===== src/rtl/mux_n_1_scan.sv =====
// Registered N:1 multiplexer with a manual select mode and a round-robin scan mode.
// y, ch and tick are all registered; the FSM state is exposed on a debug output.
module mux_n_1_scan #(
    parameter int WIDTH = 4,
    parameter int CH    = 4,
    parameter int DWELL = 4,
    localparam int SW   = $clog2(CH)
) (
    input  logic                  clk,
    input  logic                  rst,
    input  logic [CH*WIDTH-1:0]   i,
    input  logic [SW-1:0]         s,
    input  logic                  mode,
    input  logic                  en,
    output logic [WIDTH-1:0]      y,
    output logic [SW-1:0]         ch,
    output logic                  tick,
    output logic [1:0]            state
);

    localparam int CW = $clog2(DWELL) + 1;
    localparam logic [SW:0]   CH_LIMIT = (SW+1)'(CH);
    localparam logic [SW-1:0] CH_LAST  = SW'(CH - 1);
    localparam logic [CW-1:0] CNT_LAST = CW'(DWELL - 1);

    typedef enum logic [1:0] {
        MAN  = 2'd0,
        SCAN = 2'd1,
        HOLD = 2'd2
    } state_t;

    state_t            st;
    logic [CW-1:0]     cnt;
    logic [SW-1:0]     ch_next;
    logic [CW-1:0]     cnt_next;
    logic              tick_next;
    logic [WIDTH-1:0]  chan [CH];

    for (genvar k = 0; k < CH; k++) begin : g_chan
        assign chan[k] = i[k*WIDTH +: WIDTH];
    end

    assign state = st;

    // Next index/count for an enabled edge; HOLD is handled in the register block.
    always_comb begin
        ch_next   = ch;
        cnt_next  = '0;
        tick_next = 1'b0;
        if (mode) begin
            if (cnt == CNT_LAST) begin
                ch_next   = (ch == CH_LAST) ? '0 : ch + 1'b1;
                tick_next = 1'b1;
            end else begin
                cnt_next  = cnt + 1'b1;
            end
        end else if ({1'b0, s} < CH_LIMIT) begin
            // Out-of-range selects keep the channel already on display.
            ch_next = s;
        end
    end

    always_ff @(posedge clk) begin
        if (rst) begin
            st   <= MAN;
            y    <= '0;
            ch   <= '0;
            tick <= 1'b0;
            cnt  <= '0;
        end else if (!en) begin
            st   <= HOLD;
            tick <= 1'b0;
        end else begin
            st   <= mode ? SCAN : MAN;
            ch   <= ch_next;
            y    <= chan[ch_next];
            cnt  <= cnt_next;
            tick <= tick_next;
        end
    end

endmodule


===== config.mk =====
export PLATFORM = ihp-sg13g2
export DESIGN_NAME = mux_n_1_scan
export DESIGN_NICKNAME = d
export VERILOG_FILES = /design/src/rtl/mux_n_1_scan.sv
export SDC_FILE = /design/constraint.sdc
export NUM_CORES = 1
export LEC_CHECK = 0
export BUFFER_PORTS_ARGS = -buffer_cell sg13g2_buf_2
export CAP_MARGIN = 30
export CORE_AREA = 25 25 88 91
export DETAILED_ROUTE_END_ITERATION = 16
export DIE_AREA = 0 0 113 116
export SLEW_MARGIN = 15
export SYNTH_ARGS = -nofsm -noshare
export SYNTH_HDL_FRONTEND = slang
export SYNTH_SLANG_ARGS = --single-unit

===== constraint.sdc =====
create_clock -name clk -period 2.9 [get_ports clk]
set_clock_uncertainty 0.2 [all_clocks]
set_input_delay 0.29 -clock clk [delete_from_list [all_inputs] [get_ports clk]]
set_output_delay 0.29 -clock clk [all_outputs]
set_load 0.005 [all_outputs]

# Word level (Yosys, flattened, before mapping)
# Cells that the tools add are included.
[word_totals]
out_inout_bits = 9
input_bits = 22
memories = 0
register_bits = 12
latchBits = 0
romBits = 0
ramBits = 0
wordCells = 27
[classes]
shift = 0
n_reduce_logical = 2
muxes = 11
magnitude_cmp = 1
n_eq_ne = 2
bitwise_logic = 3
mul = 0
n_addsub = 2
div_mod_pow = 0
[op_table]
columns = ["cell", "n"]
rows = [
  ["$bmux W4 S2", 1],
  ["$mux W2", 4],
  ["$mux W4", 2],
  ["$mux W3", 2],
  ["$add A3 B1 Y3 const B", 1],
  ["$eq A3 B2 Y1 const B", 1],
  ["$ge A3 B3 Y1 const B", 1],
  ["$not A2 Y3", 1],
  ["$reduce_or A3 Y1", 1],
  ["$add A2 B1 Y2 const B", 1],
  ["$eq A2 B2 Y1 const B", 1],
  ["$mux W1", 2],
  ["$not A1 Y1", 2],
  ["$reduce_or A2 Y1", 1],
]

# Logic depth before layout (Yosys ltp)
[depth]
word_depth = 8
ltp_mapped = 6
ltp_nobuf = 6

# Least setup slack after synthesis
# Ideal clock, no wire load.
[synth_path]
kind = "register to register"
startpoint = "register cnt[0]"
endpoint = "register y[0]"
stages_incl_launch_ff = 7
setup_ns = 0.120
arrival_ns = 1.026
slack_ns = 1.554
t_required_ns = 2.580
path_buffers = 0
period_less_slack_ns = 1.346
path_cell_list = "dfrbpq_1 -> nand3b_1 -> xnor2_1 -> a21oi_2 -> mux2_1 -> a22oi_1 -> nand2_1"
[synth_via]
elab_chain_len = 7
[synth_rtl]
columns = ["element", "line", "text"]
rows = [
  ["from (decl)", "33", "logic [CW-1:0] cnt;"],
  ["from (signal assigned)", "77", "cnt <= cnt_next;"],
  ["$eq A3 B2 Y1", "51", "if (cnt == CNT_LAST) begin"],
  ["$mux W2", "51", ""],
  ["$mux W2", "50", "if (mode) begin"],
  ["$not A2 Y3 (implied by the code)", "76", "y <= chan[ch_next];"],
  ["$bmux W4 S2", "76", ""],
  ["$mux W4 (implied by the code) (2 in a row)", "76", ""],
  ["to (signal assigned)", "76", ""],
  ["to (decl)", "15", "output logic [WIDTH-1:0] y,"],
]
# Every way passes these cells. The select of a mux whose other input is x is not followed.
# A chain may end at the register's enable or synchronous reset.

# Worst setup path in the final report
[layout_path]
startpoint = "register cnt[0]"
endpoint = "register y[2]"
# Same word-level chain as after synthesis.

==> metrics.cfg <==
[run_status]
status = finished clean

[floorplanning]
initial_core_util = 0.289
core_area_sq_mm = 0.00401
die_area_sq_mm = 0.0131
die_h_um = 116
ios = 31
rows = 17
die-width_um = 113
tap_cells = 0

[critical_path]
worstSetupEndpointType = flop
arrival_ps = 1390
r2r_start = cnt[0]$_SDFFE_PP0P_
setup.worst_path.start = cnt[0]$_SDFFE_PP0P_
r2r_cells = 7
crit_path_end = y[2]$_SDFFE_PP0P_
crit_type = reg2reg
worstPathRequired_ps = 2760
worstSetupStartpointType = flop
rrSetupSlack_ps = 1370
rr_endpoint = y[2]$_SDFFE_PP0P_
crit_fanout = 8

[timing]
timing.fmax_mhz = 653
drv_fanout = 0
period_minus_slack_ps = 1530
finalMaxSlewViolations = 0
setup_viol = 0
tns_ps = 0
max-slew-margin-rel = 0.913
hold_violations = 0
fin_crit_sh = 0.528
tightestPinTransition_ps = 217
grt_setup_unrepaired = false
layout_setup_ws_ps = 1370
holdWs_ps = 81.9

[clock_network]
ctsHoldBuffers = 0
tritoncts = built
clk_pin_slew_ps = 70
clockRootBuffer = buf_2
cts_setup_buffers = 0
clkLatencyLatePin_ps = 160
cts_buffer_depth = 2
cts_sinks = 12
ctsResizeCount = 0
cts_inserted_buffers = 3
cts_htree_levels = 1

[worst_hold_path]
hold_path.class = in2reg

[routing]
num_vias = 562
routed.top_layer = Metal4
drt-initial-drc-count = 46
first_pass_iters = 4
dr_wl_metal4_um = 55
drt-metal2-wl_um = 1510
post_drt_wl_per_cell_um = 23.5
drc_errors = 0
vias_per_cell = 5.06
postRouteAntennaNets = 0
routed_wl_um = 2610
wl_metal3_um = 1050

[placed_design]
dpl_worst_slack_ps = 1360
globalplace.congestion = 0.507
port_buffers = 30
hpwl_um = 2220

[synth]
synthXorXnorAreaFrac = 0.0125
synth_compound_area_frac = 0.132
synthTopCellsByArea = dfrbpq_1, mux2_2, mux2_1
synth.most_common_cell = dfrbpq_1
yosys_warnings = 1
muxShareOfSynthArea = 0.132
yosysUniqueCellTypes = 21
synth_comb_area_leader = simple AND/OR/NAND/NOR gates
yosysTopAreaCell = dfrbpq_1
netlist_instances = 65
yosys.area_share.simple = 0.191
avgSynthCellArea_sq_um = 17.8
synth_common_cells = dfrbpq_1, nand2_1
ys_seq_area_frac = 0.508
synth_top_area_frac = 0.508
ys_ff_latch = 12
synth_area_sq_mm = 0.00116
synth_ff_type = dfrbpq_1

[global_route]
grt_pass1_wl_um = 3650
antenna_found_initial = 0
grt_pass1_vias = 554
grt_use_total = 0.0268
grt_overflow = 0
grt_start_max_net_pins = 9

[final_layout]
fillers = 273
multi_input_area_sq_um = 541
post-route-util = 0.387
antenna_cells = 0
area_delta_synth_final_pct = 34.0
nets = 135
seqCellArea_sq_um = 588
drive_above_1_share = 0.369

[power_and_ir_drop]
leakage_nw = 157
p_comb_frac = 0.135
clockPowerShare = 0.159
cellPowerDensity_mw_per_mm2 = 215
p_int_mw = 0.279
switchingPower_mw = 0.0550
irDropWorstVdd_mv = 1.11
totalPowerFinal_mw = 0.334
switching_share = 0.165
pwr-share-seq = 0.706

[job]
cap_viol_max_count = 0

-- final cells by class --
cell class | count | share of cell area
clock buffers | 3 | 0.0175
flip-flops and latches | 12 | 0.379
multi-input cells | 48 | 0.349
repair buffers | 32 | 0.185
tie cells | 12 | 0.0561
inverters | 4 | 0.0140
-- layer usage --
metal	up-vias	track usage
Metal5	-	0
Metal4	0	0
Metal3	6	0.0381
Metal2	240	0.0724
Metal1	316	-
-- metrics by stage --
step                instances  instance area, sq um
floorplan                  76                  1240
global placement          108                  1520
detailed placement        108                  1520
CTS                       111                  1550
global route              111                  1550
finish                    111                  1550
-- placed cells by master (no fill, tap or decap) --
master / n
o21ai_1: 2
nand2_1: 9
buf_1: 2
nor2_2: 1
or2_1: 1
a21oi_2: 2
nand4_1: 1
inv_1: 4
buf_2: 33
mux2_2: 4
nor2_1: 4
nand2b_1: 2
tiehi: 12
a21oi_1: 4
nor2b_1: 1
nand3b_1: 3
a22oi_1: 4
nor3_1: 2
and3_2: 1
a21o_1: 2
xnor2_1: 1
mux2_1: 4
dfrbpq_1: 12
-- logic make-up after synthesis --
logic type                Yosys count
DFF                                12
and+or+nand+nor                    25
AOI/OAI and AO/OA                  14
xor gates and xnor gates            1
other                               1
buffers and inverters               4
muxes                               8
-- sequential cells by signal (all words and copies together) (netlist names) --
signal and cells:
y 4, cnt 3, tick 1, ch 2, state 2
-- power by group through the flow --
stage	Sequential (mW)	Clock (mW)	Combinational, mW
finish	0.236	0.0530	0.0451
global route	0.236	0.0629	0.0497
CTS	0.235	0.0566	0.0457
floorplan	0.240	0	0.0235
global placement	0.240	0	0.0448
detailed placement	0.240	0	0.0455
-- worst max-delay path, stage by stage (launching register included) --
cell and delay, ps:
dfrbpq_1 240, nand3b_1 190, xnor2_1 150, a21oi_2 80, buf_1 210, mux2_1 210
a22oi_1 80, nand2_1 60
-- how the worst min path moves through the flow --
stage                              startpoint                   to  cells after the start
after detailed placement  cnt[2]$_SDFFE_PP0P_  cnt[2]$_SDFFE_PP0P_                      2
after global placement    cnt[2]$_SDFFE_PP0P_  cnt[2]$_SDFFE_PP0P_                      2
after floorplan           cnt[2]$_SDFFE_PP0P_  cnt[2]$_SDFFE_PP0P_                      2
after global routing                      rst  cnt[1]$_SDFFE_PP0P_                      2
final                                     rst  cnt[0]$_SDFFE_PP0P_                      2
after CTS                                 rst  cnt[1]$_SDFFE_PP0P_                      2
Power figures use the tool's default switching activity.
